`config.mk`:
```
export PLATFORM = asap7
export DESIGN_NAME = fetch_ctrl
export DESIGN_NICKNAME = d
export VERILOG_FILES = /design/src/rtl/fetch_ctrl.sv
export SDC_FILE = /design/constraint.sdc
export NUM_CORES = 1
export LEC_CHECK = 0
export BUFFER_PORTS_ARGS = -buffer_cell BUFx2_ASAP7_75t_R
export CELL_PAD_IN_SITES_DETAIL_PLACEMENT = 1
export CELL_PAD_IN_SITES_GLOBAL_PLACEMENT = 1
export CORE_ASPECT_RATIO = 2
export CORE_MARGIN = 1.2
export CORE_UTILIZATION = 42
export CORNER = TC
export CTS_CLUSTER_SIZE = 30
export DETAILED_ROUTE_END_ITERATION = 16
export PLACE_DENSITY = 0.81
export SLEW_MARGIN = 20
export SYNTH_ARGS = -nofsm -noshare
export SYNTH_HDL_FRONTEND = slang
export SYNTH_SLANG_ARGS = --single-unit
```
`constraint.sdc`:
```
# times in ps, capacitances in fF
create_clock -name clk_in -period 300 [get_ports clk_in]
set_input_delay 45 -clock clk_in [delete_from_list [all_inputs] [get_ports clk_in]]
set_output_delay 45 -clock clk_in [all_outputs]
set_load 2 [all_outputs]
```
`src/rtl/fetch_ctrl.sv`:
```
// Fetch-stage PC controller: sequences branch redirects, flush windows and decode stalls.
// Interrupt entry/return is compiled in only when FETCH_CTRL_IRQ_EN is defined.
module fetch_ctrl #(
   parameter int unsigned          PC_WIDTH     = 16,
   parameter logic [PC_WIDTH-1:0]  PC_INITIAL   = '0,
   parameter int unsigned          FLUSH_CYCLES = 2,
   parameter logic [PC_WIDTH-1:0]  IRQ_VECTOR   = PC_WIDTH'(4)
) (
   input  logic                clk_in,
   input  logic                RST,
   input  logic                fetch_done,
   input  logic [PC_WIDTH-1:0] fetch_pc,
   input  logic                br_req,
   input  logic [PC_WIDTH-1:0] br_target,
   input  logic                stall_req,
   input  logic                irq_req,
   input  logic                irq_ret,
   output logic                pc_chg,
   output logic [PC_WIDTH-1:0] pc_in,
   output logic                flush,
   output logic                irq_ack,
   output logic [PC_WIDTH-1:0] epc
);

   typedef enum logic [1:0] {StIdle, StRun, StStall, StFlush} state_e;

   localparam logic [3:0] FlushLoad = 4'(FLUSH_CYCLES);

   state_e              state_q;
   logic                pc_chg_q;
   logic [PC_WIDTH-1:0] pc_in_q;
   logic                flush_q;
   logic [PC_WIDTH-1:0] hold_q;
   logic [3:0]          cnt_q;

   logic                redir;
   logic [PC_WIDTH-1:0] redir_pc;

`ifdef FETCH_CTRL_IRQ_EN
   logic                irq_en_q;
   logic                irq_ack_q;
   logic [PC_WIDTH-1:0] epc_q;
   logic                take_irq;
   logic                take_ret;
`else
   logic                unused_irq;
   assign unused_irq = irq_req ^ irq_ret;
`endif

   // Redirect source selection: branch beats return beats interrupt entry.
   always_comb begin
      redir    = br_req;
      redir_pc = br_target;
`ifdef FETCH_CTRL_IRQ_EN
      take_irq = 1'b0;
      take_ret = 1'b0;
      if (!br_req) begin
         if (irq_ret && !irq_en_q) begin
            redir    = 1'b1;
            take_ret = 1'b1;
            redir_pc = epc_q;
         end else if (irq_req && irq_en_q) begin
            redir    = 1'b1;
            take_irq = 1'b1;
            redir_pc = IRQ_VECTOR;
         end
      end
`endif
   end

   always_ff @(posedge clk_in or negedge RST) begin
      if (!RST) begin
         state_q  <= StIdle;
         pc_chg_q <= 1'b0;
         pc_in_q  <= PC_INITIAL;
         flush_q  <= 1'b0;
         hold_q   <= PC_INITIAL;
         cnt_q    <= '0;
`ifdef FETCH_CTRL_IRQ_EN
         irq_en_q  <= 1'b1;
         irq_ack_q <= 1'b0;
         epc_q     <= '0;
`endif
      end else begin
`ifdef FETCH_CTRL_IRQ_EN
         irq_ack_q <= 1'b0;
`endif
         if (state_q == StIdle) begin
            pc_chg_q <= 1'b0;
            flush_q  <= 1'b0;
            cnt_q    <= '0;
            if (fetch_done) begin
               state_q <= StRun;
            end
         end else if (!fetch_done) begin
            state_q  <= StIdle;
            pc_chg_q <= 1'b0;
            flush_q  <= 1'b0;
            cnt_q    <= '0;
         end else if (redir) begin
            state_q  <= StFlush;
            pc_chg_q <= 1'b1;
            pc_in_q  <= redir_pc;
            flush_q  <= 1'b1;
            cnt_q    <= FlushLoad;
`ifdef FETCH_CTRL_IRQ_EN
            if (take_ret) begin
               irq_en_q <= 1'b1;
            end
            if (take_irq) begin
               irq_en_q  <= 1'b0;
               irq_ack_q <= 1'b1;
               epc_q     <= fetch_pc;
            end
`endif
         end else begin
            unique case (state_q)
               StFlush: begin
                  pc_chg_q <= 1'b0;
                  if (cnt_q > 4'd1) begin
                     cnt_q   <= cnt_q - 4'd1;
                     flush_q <= 1'b1;
                  end else begin
                     // Last wrong-path slot: leave flush, honouring a pending stall.
                     cnt_q   <= '0;
                     flush_q <= 1'b0;
                     if (stall_req) begin
                        state_q  <= StStall;
                        hold_q   <= fetch_pc;
                        pc_chg_q <= 1'b1;
                        pc_in_q  <= fetch_pc;
                     end else begin
                        state_q <= StRun;
                     end
                  end
               end
               StStall: begin
                  flush_q <= 1'b0;
                  if (stall_req) begin
                     pc_chg_q <= 1'b1;
                     pc_in_q  <= hold_q;
                  end else begin
                     state_q  <= StRun;
                     pc_chg_q <= 1'b0;
                  end
               end
               default: begin
                  flush_q <= 1'b0;
                  if (stall_req) begin
                     state_q  <= StStall;
                     hold_q   <= fetch_pc;
                     pc_chg_q <= 1'b1;
                     pc_in_q  <= fetch_pc;
                  end else begin
                     pc_chg_q <= 1'b0;
                  end
               end
            endcase
         end
      end
   end

   assign pc_chg = pc_chg_q;
   assign pc_in  = pc_in_q;
   assign flush  = flush_q;
`ifdef FETCH_CTRL_IRQ_EN
   assign irq_ack = irq_ack_q;
   assign epc     = epc_q;
`else
   assign irq_ack = 1'b0;
   assign epc     = '0;
`endif

endmodule

```
Word level (Yosys, flattened, before mapping)
Cells that the tools add are included.
{ "word_totals": {"word_cells": 58, "inputBits": 39, "regBits": 40} }
{ "classes": {"muxes": 33, "n_reduce_logical": 4, "eq_ne": 10, "bitwise": 3, "n_addsub": 1, "n_lt_le_gt_ge": 1} }
{ "ops": {"columns": ["operator", "n"], "rows": [
  ["16-bit 2-to-1 mux", 6],
  ["16-bit case mux with 2 select lines", 2],
  ["4-bit 2-to-1 mux", 5],
  ["2-bit 2-to-1 mux", 8],
  ["1-bit 2-to-1 mux", 11],
  ["5-bit inequality test, second input constant", 2],
  ["4-bit AND reduction", 2],
  ["3-bit inequality test, second input constant", 2],
  ["6-bit by 1-bit inequality test with 1-bit output, second input constant", 1],
  ["5-bit AND reduction", 1],
  ["2-bit equality test, second input constant", 2],
  ["4-bit by 1-bit > comparator with 1-bit output, second input constant", 1],
  ["2-bit inequality test, second input constant", 2],
  ["4-bit by 1-bit inequality test with 1-bit output, second input constant", 1],
  ["2-bit case mux with 2 select lines", 1],
  ["4-bit by 1-bit subtractor with 4-bit output, second input constant", 1],
  ["1-bit NOT", 3],
  ["2-bit zero test", 1]
]} }

Longest topological paths before layout
Gate-level depths: netlist of the first run.
{ "logic_depth": {"ltp_word": 6, "mapped_depth": 7} }

Worst setup path after synthesis of the first run
Ideal clock, no wire load.
{ "synth_path": {"kind": "flip-flop to flip-flop", "startpoint": "reg state_q[0]", "endpoint": "reg pc_in_q[0], in the netlist pc_in[0]", "required_time_ps": 280.3, "n_path_buf": 3, "arrival_time_ps": 222.3, "path_stages_with_launch": 8, "synth_period_minus_slack_ps": 242.0, "path_slack_ps": 58.0, "cell_sequence": "DFFASRHQNx1 -> BUFx6f -> NAND2x2 -> BUFx6f -> NAND2x2 -> BUFx12f -> AOI21x1 -> AND3x2"} }
{ "synth_between": {"elab_chain_len": 3, "elab_cells_between_ends": 9, "cone_classes": "eq/ne (4); mux (2); bitwise (1); reduce/logical (2)"} }
{ "synth_lines": {"columns": ["element", "line", "source"], "rows": [
  ["start, declared", "29", "state_e state_q;"],
  ["start signal, assigned", "73", "state_q <= StIdle;"],
  ["start signal, assigned", "93", "state_q <= StRun;"],
  ["start signal, assigned", "96", "state_q <= StIdle;"],
  ["2-bit equality test or 2-bit zero test (tied branches)", "117, 88", null],
  ["3-bit inequality test (no source line), or another cell as far along", null, null],
  ["4-bit AND reduction (no source line) or 16-bit 2-to-1 mux (tied branches)", null, null],
  ["end signal, assigned", "131", "pc_in_q <= fetch_pc;"],
  ["end signal, assigned", "141", "pc_in_q <= hold_q;"],
  ["end signal, assigned", "153", "pc_in_q <= fetch_pc;"],
  ["end, declared", "31", "logic [PC_WIDTH-1:0] pc_in_q;"]
]} }
Several ways; a longest one is shown, not always the timed one.
A chain may end at the register's enable or synchronous reset.

Worst setup path after layout of the first run
{ "layout_path": {"startpoint": "reg state_q[0]", "endpoint": "reg hold_q[9]"} }
{ "layout_between": {"elab_chain_len": 3, "elab_cells_between_ends": 8, "cone_classes": "eq/ne (3); mux (1); bitwise (2); reduce/logical (2)"} }
{ "layout_lines": {"columns": ["element", "line", "source"], "rows": [
  ["2-bit equality test or 2-bit zero test (tied branches)", "117, 88", null],
  ["2-bit inequality test (no source line) or 1-bit NOT (tied branches)", null, null],
  ["5-bit AND reduction (no source line)", null, null],
  ["end signal, assigned", "129", "hold_q <= fetch_pc;"],
  ["end signal, assigned", "151", "hold_q <= fetch_pc;"],
  ["end, declared", "33", "logic [PC_WIDTH-1:0] hold_q;"]
]} }
Several ways; a longest one is shown, not always the timed one.

==> results.yml, run 1 <==
layout:
  final_util: 0.519
  area_delta_synth_final_pct: 19.2
  n_antenna_cell: 0
  drive_gt1_frac: 0.291
  nNetsFinal: 436
  fill_cells: 686
sta:
  rsz0062_at_grt: "no"
  relSlewSlack: 0.434
  setup_viol: 0
  fmax_ghz: 3.58
  finalSetupTns_ps: 0
  min_period_ps: 279
  timing.final.crit_share: 0.932
  finalHoldViolCount: 0
  slew_viol_final: 0
  holdWs_ps: 13.2
  worst_pin_slew_ps: 181
  postLayoutSetupSlackWorst_ps: 20.5
  clock_skew_ps: 3.84
floorplan:
  num_rows: 49
  initial_core_util: 0.435
  die_h_um: 16.0
  io_pins: 74
  die-area_um2: 146
  die_w_um: 9.18
  core_um2: 88.6
route:
  routed_wl_um: 912
  dr.pass1.iters: 4
  vias: 3014
  first_iter_violations: 48
  viasPerCell: 6.08
  drc: 0
  dr_wl_m4_um: 60
  drtAntennaViolNets: 0
  top_layer: "M5"
  dr_wl_m3_um: 490
  wl_per_cell_um: 1.84
  m2Wirelength_um: 312
setup_path:
  path_max_fanout: 17
  cp.required_ps: 339
  worstSetupPathType: "register to register"
  end_kind: "register"
  critPathMaxStageDelay_ps: 85
  critPathLaunchType: "register"
  cp.arrival_ps: 319
  cp_slowest_cell: "DFFASRHQNx1"
  cp_cell_sequence: "INVx1, AND3x4, NAND2x1, AO21x2"
cts:
  clk_pin_slew_worst_paths_ps: 24
  cts_resized: 0
  cts_tree: "built"
  holdBufCountCts: 0
  clkSinkCount: 40
  cts_setup_buffers: 0
  cts_root_buf: "BUFx4"
  clk_latency_ps: 56
  clockBufferDepth: 2
  cts_max_level: 2
  cts_buffers: 5
placement:
  dp_hpwl_um: 680
  dpl_worst_slack_ps: 24.5
  portBuffers: 54
  gp_congestion: 0.513
grt:
  grt_pass1_wl_um: 1460
  grt_pass1_vias: 3037
  grt_max_degree: 41
  grt_util_all_layers: 0.0778
  grt_overflow_total: 0
yosys:
  syn_inst: 310
  synthAdderAreaFrac: 0
  ys_seq_elements: 40
  synth_top_area_frac: 0.393
  yosys-top-cells-area: "DFFASRHQNx1 39%, AND3x1 9.8%, INVx1 6.2%, AOI21x1 5.7%, BUFx2 5.1%"
  avgSynthCellArea_um2: 0.124
  ys_seq_area_frac: 0.393
  synth_comb_area_leader: "simple AND/OR/NAND/NOR gates"
  syn_area_um2: 38.6
  yosys.area_share.simple: 0.289
  synth-compound-area-share: 0.163
  synth_flop_cell: "DFFASRHQNx1"
  synth_top_cell_by_area: "DFFASRHQNx1"
  yosys_warnings: 1
  ys_types: 30
  synth-xor-area-share: 0
  synthArstFlopShare: 1.00
power:
  p_leak_nw: 29.2
  power.density_nw_per_um2: 9900
  vdd_drop_max_v: 0.00246
hold_path:
  hp-class: "primary input to register"
outcome:
  status: "finished, final reports clean"
job:
  cap_violations: 0
-- critical path, delay by kind of cell, from the launching register on --
family	cells	cell delay [ps]
buffers and inverters	1	24
DFF	1	85
and+or+nand+nor	2	108
AOI/OAI and AO/OA	1	41
-- cell usage in the layout (no fill, tap or decap), drive strengths merged, types with 16 or more instances in the layout --
cell / instances
AND3: 54
AND4: 17
AO21: 17
AOI21: 19
BUF: 70
DFFASRHQN: 40
INV: 57
OA21: 19
OR3: 16
OR4: 16
TIEHI: 40
TIELO: 17
-- registers in the layout, summed over array words and instances (netlist names) --
signal,count
hold_q,16
pc_in,16
cnt_q,4
state_q,2
flush,1
pc_chg,1
-- cells in the mapped netlist (2+ instances only) --
master,n
BUFx2,27
NAND2x1,2
NAND2x2,2
OA21x2,19
OR3x1,16
OA211x2,2
AOI21x1,19
AND3x1,43
BUFx6f,5
AO21x2,7
AO21x1,10
DFFASRHQNx1,40
NOR2x1,4
AND3x2,10
BUFx3,3
AND4x1,17
BUFx4f,2
OR4x1,16
INVx1,55
-- area by class of cell --
type,instances,area (um^2),area share
clock buffers,7,0.787,0.0171
well taps,98,2.86,0.0622
clock inverters,1,0.0729,0.00159
flip-flops and latches,40,15.2,0.330
repair buffers,63,4.72,0.103
multi-input cells,174,17.4,0.379
tie cells,57,2.49,0.0542
inverters,56,2.46,0.0536
-- metal layers --
metal / vias to the layer above / global-route usage
M7: - / 0
M6: 0 / 0
M5: 0 / 0.0325
M4: 40 / 0.0194
M3: 162 / 0.177
M2: 1663 / 0.146
M1: 1149 / -
-- through the flow --
step / total power, mW / instance area, um^2 / cells
floorplan: 0.321 / 41.0 / 365
global placement: 0.355 / 45.1 / 488
detailed placement: 0.358 / 45.1 / 488
CTS: 0.458 / 46.0 / 496
global route: 0.473 / 46.0 / 496
finish: 0.455 / 46.0 / 496
-- kinds of logic (layout without fill, tap and decap cells) --
kind of cell | Yosys count | in the layout
and+or+nand+nor | 115 | 115
buffers and inverters | 94 | 127
AOI/OAI and AO/OA | 59 | 59
DFF | 40 | 40
other | 2 | 57
-- worst paths after layout --
| check | startpoint | to | slack [ps] | cells past startpoint |
|---|---|---|---|---|
| min | stall_req | state_q[1] | 13 | 3 |
| max in group asynchronous | RST | pc_in[10] | 244 | 1 |
| max reg2reg | state_q[0] | hold_q[9] | 21 | 4 |
| min reg2reg | cnt_q[3] | cnt_q[3] | 69 | 1 |
| min in group asynchronous | RST | hold_q[7] | 19 | 1 |
| max | state_q[0] | hold_q[9] | 21 | 4 |
-- where the power goes --
part / internal [mW] / switching [mW] / leakage [nW]
Sequential: 0.171 / 0.0182 / 6.83
Combinational: 0.0745 / 0.0899 / 21.3
Clock: 0.0487 / 0.0524 / 1.05
Power figures use the tool's default switching activity.
==> run 2: changes to the inputs <==
--- a/config.mk
+++ b/config.mk
@@ -15,6 +15,7 @@
 export CTS_CLUSTER_SIZE = 30
 export DETAILED_ROUTE_END_ITERATION = 16
 export PLACE_DENSITY = 0.81
+export SETUP_SLACK_MARGIN = 40.0
 export SLEW_MARGIN = 20
 export SYNTH_ARGS = -nofsm -noshare
 export SYNTH_HDL_FRONTEND = slang
==> run 2 against run 1 <==
Die area unchanged. Critical path depth rose by 2. Sequential share of layout area down 1.4 points. Critical path type unchanged. Setup slack improved by 18 ps. Count of clock-buffer cells in the layout unchanged. First-iteration DRC count is 56% higher. Largest power group unchanged. Combinational power increased by 7%. Total power up 2.5%.
==> results.yml, run 2 (synthesis gave the netlist of run 1 again) <==
power:
  power.density_nw_per_um2: 9710
  vdd_drop_max_v: 0.00241
  p_leak_nw: 31.6
placement:
  dp_hpwl_um: 680
  gp_congestion: 0.513
  dp_cells: 488
  dpl_cell_area_um2: 45.1
  portBuffers: 54
cts:
  cts_max_level: 2
  cts_buffers: 5
  cts_root_buf: "BUFx4"
  clk_latency_ps: 57
  clkSinkCount: 40
  clockBufferDepth: 2
  clk_pin_slew_worst_paths_ps: 25
  cts_tree: "built"
route:
  routed_wl_um: 986
  drtAntennaViolNets: 0
  dr_wl_m3_um: 535
  dr_wl_m4_um: 80
  first_iter_violations: 75
  vias: 3208
  wl_per_cell_um: 1.93
  viasPerCell: 6.28
  m2Wirelength_um: 321
  drc: 0
  dr.pass1.iters: 3
layout:
  area_delta_synth_final_pct: 24.4
  drive_gt1_frac: 0.324
  final_cell_mix: "55 x INVx1, 55 x BUFx2, 43 x AND3x1"
  nNetsFinal: 451
  finalInstanceArea_um2: 48.0
  stdcell_count: 511
  fill_cells: 684
  n_antenna_cell: 0
setup_path:
  cp.arrival_ps: 303
  rrSetupSlack_ps: 39
  cp.required_ps: 341
  cp_cell_sequence: "BUFx3, BUFx6f, OA21x2, NOR2x2, OR4x1, AND3x1"
  end_kind: "register"
  critPathMaxStageDelay_ps: 74
  rr_worst_depth: 6
  worstReg2RegEnd: "pc_in[4]"
  r2r-start: "state_q[0]"
  cp_slowest_cell: "DFFASRHQNx1"
  critPathLaunchType: "register"
  worstSetupPathType: "register to register"
  path_max_fanout: 8
sta:
  relSlewSlack: 0.431
  rsz0062_at_grt: "yes"
  timing.final.crit_share: 0.871
  clock_skew_ps: 4.21
  finalSetupTns_ps: 0
  min_period_ps: 261
  fmax_ghz: 3.82
  slew_viol_final: 0
  worst_pin_slew_ps: 182
  setup_viol: 0
  finalHoldViolCount: 0
floorplan:
  num_rows: 49
  die_h_um: 16.0
  die_w_um: 9.18
  io_pins: 74
  core_um2: 88.6
  die-area_um2: 146
  initial_core_util: 0.435
grt:
  grt_overflow_total: 0
  grt_pass1_wl_um: 1480
  grt_pass1_vias: 3067
  grt_max_degree: 41
  grt_util_all_layers: 0.0789
hold_path:
  hp-class: "primary input to register"
  min_to: "state_q[1]"
  min_path_cells: 3
  hp-start: "stall_req"
outcome:
  status: "finished, final reports clean"
job:
  cap_violations: 0
==> run 2: worst max-delay path, delay by kind of cell, from the launching register on <==
kind	cells	cell delay (ps)
simple gates	3	82
flops	1	74
buf+inv	2	45
compound gates	1	40
==> run 2: per-stage QoR <==
step,total power [mW],util,hold WS (ps),worst slack (ps)
CTS,0.460,0.524,10.7,38.4
finish,0.466,0.542,14.2,38.6
global route,0.484,0.542,11.1,34.8
floorplan,0.321,-,23.8,58.0
global placement,0.355,0.509,69.4,29.3
detailed placement,0.358,0.509,69.6,24.5
==> run 2: layout make-up <==
| cell class | instances | area, um^2 | share of cell area |
|---|---|---|---|
| clock inverters | 1 | 0.0729 | 0.00152 |
| flip-flops and latches | 40 | 15.2 | 0.316 |
| clock buffers | 7 | 0.787 | 0.0164 |
| multi-input cells | 178 | 18.2 | 0.380 |
| inverters | 56 | 2.48 | 0.0516 |
| repair buffers | 74 | 5.92 | 0.123 |
| well taps | 98 | 2.86 | 0.0595 |
| tie cells | 57 | 2.49 | 0.0519 |
==> run 2: per-layer routing <==
layer | GRT usage | up-vias | share of wire
M6 | 0 | 0 | 0
M4 | 0.0194 | 40 | 0.081
M3 | 0.179 | 218 | 0.54
M1 | - | 1182 | -
M5 | 0.0325 | 0 | 0.050
M7 | 0 | - | 0
M2 | 0.150 | 1768 | 0.33
==> run 2: how the worst max path moves through the flow <==
| stage | startpoint | to | slack, ps | cells past startpoint |
|---|---|---|---|---|
| 2_1_floorplan | state_q[0] | pc_in[0] | 58 | 7 |
| 3_5_place_dp | state_q[0] | hold_q[12] | 25 | 4 |
| 5_1_grt | state_q[0] | pc_in[7] | 35 | 6 |
| 4_1_cts | state_q[0] | pc_in[14] | 38 | 4 |
| 6_report | state_q[0] | pc_in[4] | 39 | 6 |
| 3_3_place_gp | state_q[0] | hold_q[13] | 29 | 4 |
==> run 2: where the power goes <==
group	switching, mW	total, mW	internal [mW]
clock network	0.0529	0.102	0.0487
registers	0.0180	0.189	0.171
logic	0.0948	0.175	0.0805
total	0.166	0.466	0.301
==> run 2: timing repair <==
item                                    CTS  global route
setup buffers                             2             9
resized for setup                         3            10
endpoints found under the setup margin   32            32
pin swaps                                 0            11
cloned                                    1             3
hold buffers                              0             0
==> run 3: changes to the inputs <==
--- a/config.mk
+++ b/config.mk
@@ -10,11 +10,12 @@
 export CELL_PAD_IN_SITES_GLOBAL_PLACEMENT = 1
 export CORE_ASPECT_RATIO = 2
 export CORE_MARGIN = 1.2
-export CORE_UTILIZATION = 42
+export CORE_UTILIZATION = 43
 export CORNER = TC
+export CTS_BUF_LIST = BUFx4_ASAP7_75t_R BUFx8_ASAP7_75t_R
 export CTS_CLUSTER_SIZE = 30
 export DETAILED_ROUTE_END_ITERATION = 16
-export PLACE_DENSITY = 0.81
+export PLACE_DENSITY = 0.82
 export SETUP_SLACK_MARGIN = 40.0
 export SLEW_MARGIN = 20
 export SYNTH_ARGS = -nofsm -noshare
==> constraint.sdc (replaced) <==
# times in ps, capacitances in fF
create_clock -name clk_in -period 300 [get_ports clk_in]
set_input_delay 60 -clock clk_in [delete_from_list [all_inputs] [get_ports clk_in]]
set_output_delay 60 -clock clk_in [all_outputs]
set_load 2 [all_outputs]
==> run 3 against run 2 <==
Final area is 3.2% lower. Critical path depth is 1 lower. Total power is 5.0% lower. Register-to-register slack better by 5 ps. Hold slack better by 17 ps. Cell count is 2.2% lower. Combinational power is 5% lower. Die area is 1.8% lower. Clock power is 14% lower. Setup slack better by 4.9 ps. Clock skew is 0.63 ps higher. Largest cell class unchanged. Highest routed layer unchanged.
==> results.yml, run 3 (synthesis gave the netlist of run 1 again) <==
sta:
  finalSetupTns_ps: 0
  relSlewSlack: 0.431
  slew_viol_final: 0
  timing.final.crit_share: 0.855
  finalHoldViolCount: 0
  min_period_ps: 257
  rsz0062_at_grt: "yes"
  worst_pin_slew_ps: 182
  holdWs_ps: 31.4
  postLayoutSetupSlackWorst_ps: 43.5
  clock_skew_ps: 4.83
  fmax_ghz: 3.90
  setup_viol: 0
layout:
  layout_commonest_cell: "INVx1"
  final_cell_mix: "55 x INVx1, 54 x BUFx2, 43 x AND3x1"
  nNetsFinal: 441
  area_delta_synth_final_pct: 20.4
  final_util: 0.529
  n_antenna_cell: 0
  drive_gt1_frac: 0.303
grt:
  global_route.usage.m4: 0.0236
  globalRoutem2Util: 0.156
  grt_max_degree: 41
  grt_overflow_total: 0
  grt_pass1_vias: 3006
  grt_util_all_layers: 0.0787
  use_m3: 0.173
  grt.busiest_layer: "M3"
  grt_pass1_wl_um: 1440
floorplan:
  num_rows: 49
  io_pins: 74
  die_w_um: 9.10
  die_h_um: 15.8
  core_um2: 87.9
  die-area_um2: 144
  initial_core_util: 0.439
cts:
  clk_pin_slew_worst_paths_ps: 25
  holdBufCountCts: 0
  cts_root_buf: "BUFx4"
  cts_tree: "built"
  clockBufferDepth: 2
  cts_buffers: 5
  cts_max_level: 2
  clkSinkCount: 40
  clk_latency_ps: 57
route:
  viasPerCell: 5.93
  drtAntennaViolNets: 0
  drc: 0
  vias: 2963
  routed_wl_um: 910
  wl_per_cell_um: 1.82
  first_iter_violations: 46
  dr.pass1.iters: 3
setup_path:
  end_kind: "register"
  worstSetupPathType: "register to register"
  rr_worst_depth: 5
  critPathLaunchType: "register"
  path_max_fanout: 19
  cp.required_ps: 339
  cp.arrival_ps: 295
job:
  cap_violations: 0
placement:
  portBuffers: 54
  dpl_worst_slack_ps: 35.1
  gp_congestion: 0.521
  dp_hpwl_um: 671
outcome:
  status: "finished, final reports clean"
hold_path:
  hp-class: "primary input to asynchronous set/reset pin"
power:
  p_leak_nw: 29.8
  vdd_drop_max_v: 0.00213
  power.density_nw_per_um2: 9540
run 3: where the power goes:
part	internal (mW)	switching [mW]	total, mW
combinational	0.0755	0.0906	0.166
sequential	0.171	0.0182	0.189
clock	0.0370	0.0505	0.0875
total	0.284	0.159	0.443
run 3: timing repair:
action                     CTS  global route
setup buffers                1             3
gates cloned                 0             1
setup endpoints to repair   26            20
resized for setup            1             2
run 3: area by class of cell:
cell class	instances	area, um^2
tie cells	57	2.49
fillers	695	41.4
flip-flops and latches	40	15.2
clock inverters	1	0.0583
well taps	98	2.86
inverters	56	2.46
clock buffers	6	0.612
repair buffers	67	5.07
multi-input cells	175	17.7
run 3: path summary, 6_finish.rpt:
| path | to | slack (ps) | from |
|---|---|---|---|
| setup / recovery | hold_q[12] | 43 | cnt_q[3] |
| hold / removal | pc_in[12] | 31 | RST |
| setup reg to reg | hold_q[12] | 43 | cnt_q[3] |
| hold reg to reg | hold_q[4] | 69 | hold_q[4] |
| max in group asynchronous | hold_q[7] | 229 | RST |
| min in group clk_in | state_q[1] | 32 | stall_req |
run 3: stage by stage:
step	instance area, um^2	power [mW]	std cells
after floorplan	41.0	0.321	365
after global placement	45.1	0.355	488
after detailed placement	45.1	0.357	488
after CTS	45.9	0.444	496
after global routing	46.5	0.461	500
final	46.5	0.443	500
run 3: per-layer routing:
layer	wire, um	vias to the layer above
M4	65	45
M5	44	0
M3	489	136
M6	0	0
M1	-	1158
M7	0	-
M2	310	1624
run 3: worst max-delay path: stages, from the launching register on:
cell and delay [ps]:
DFFASRHQNx1 79, AND3x1 38, OA21x2 29, BUFx3 39
AND3x1 32, AO21x2 17
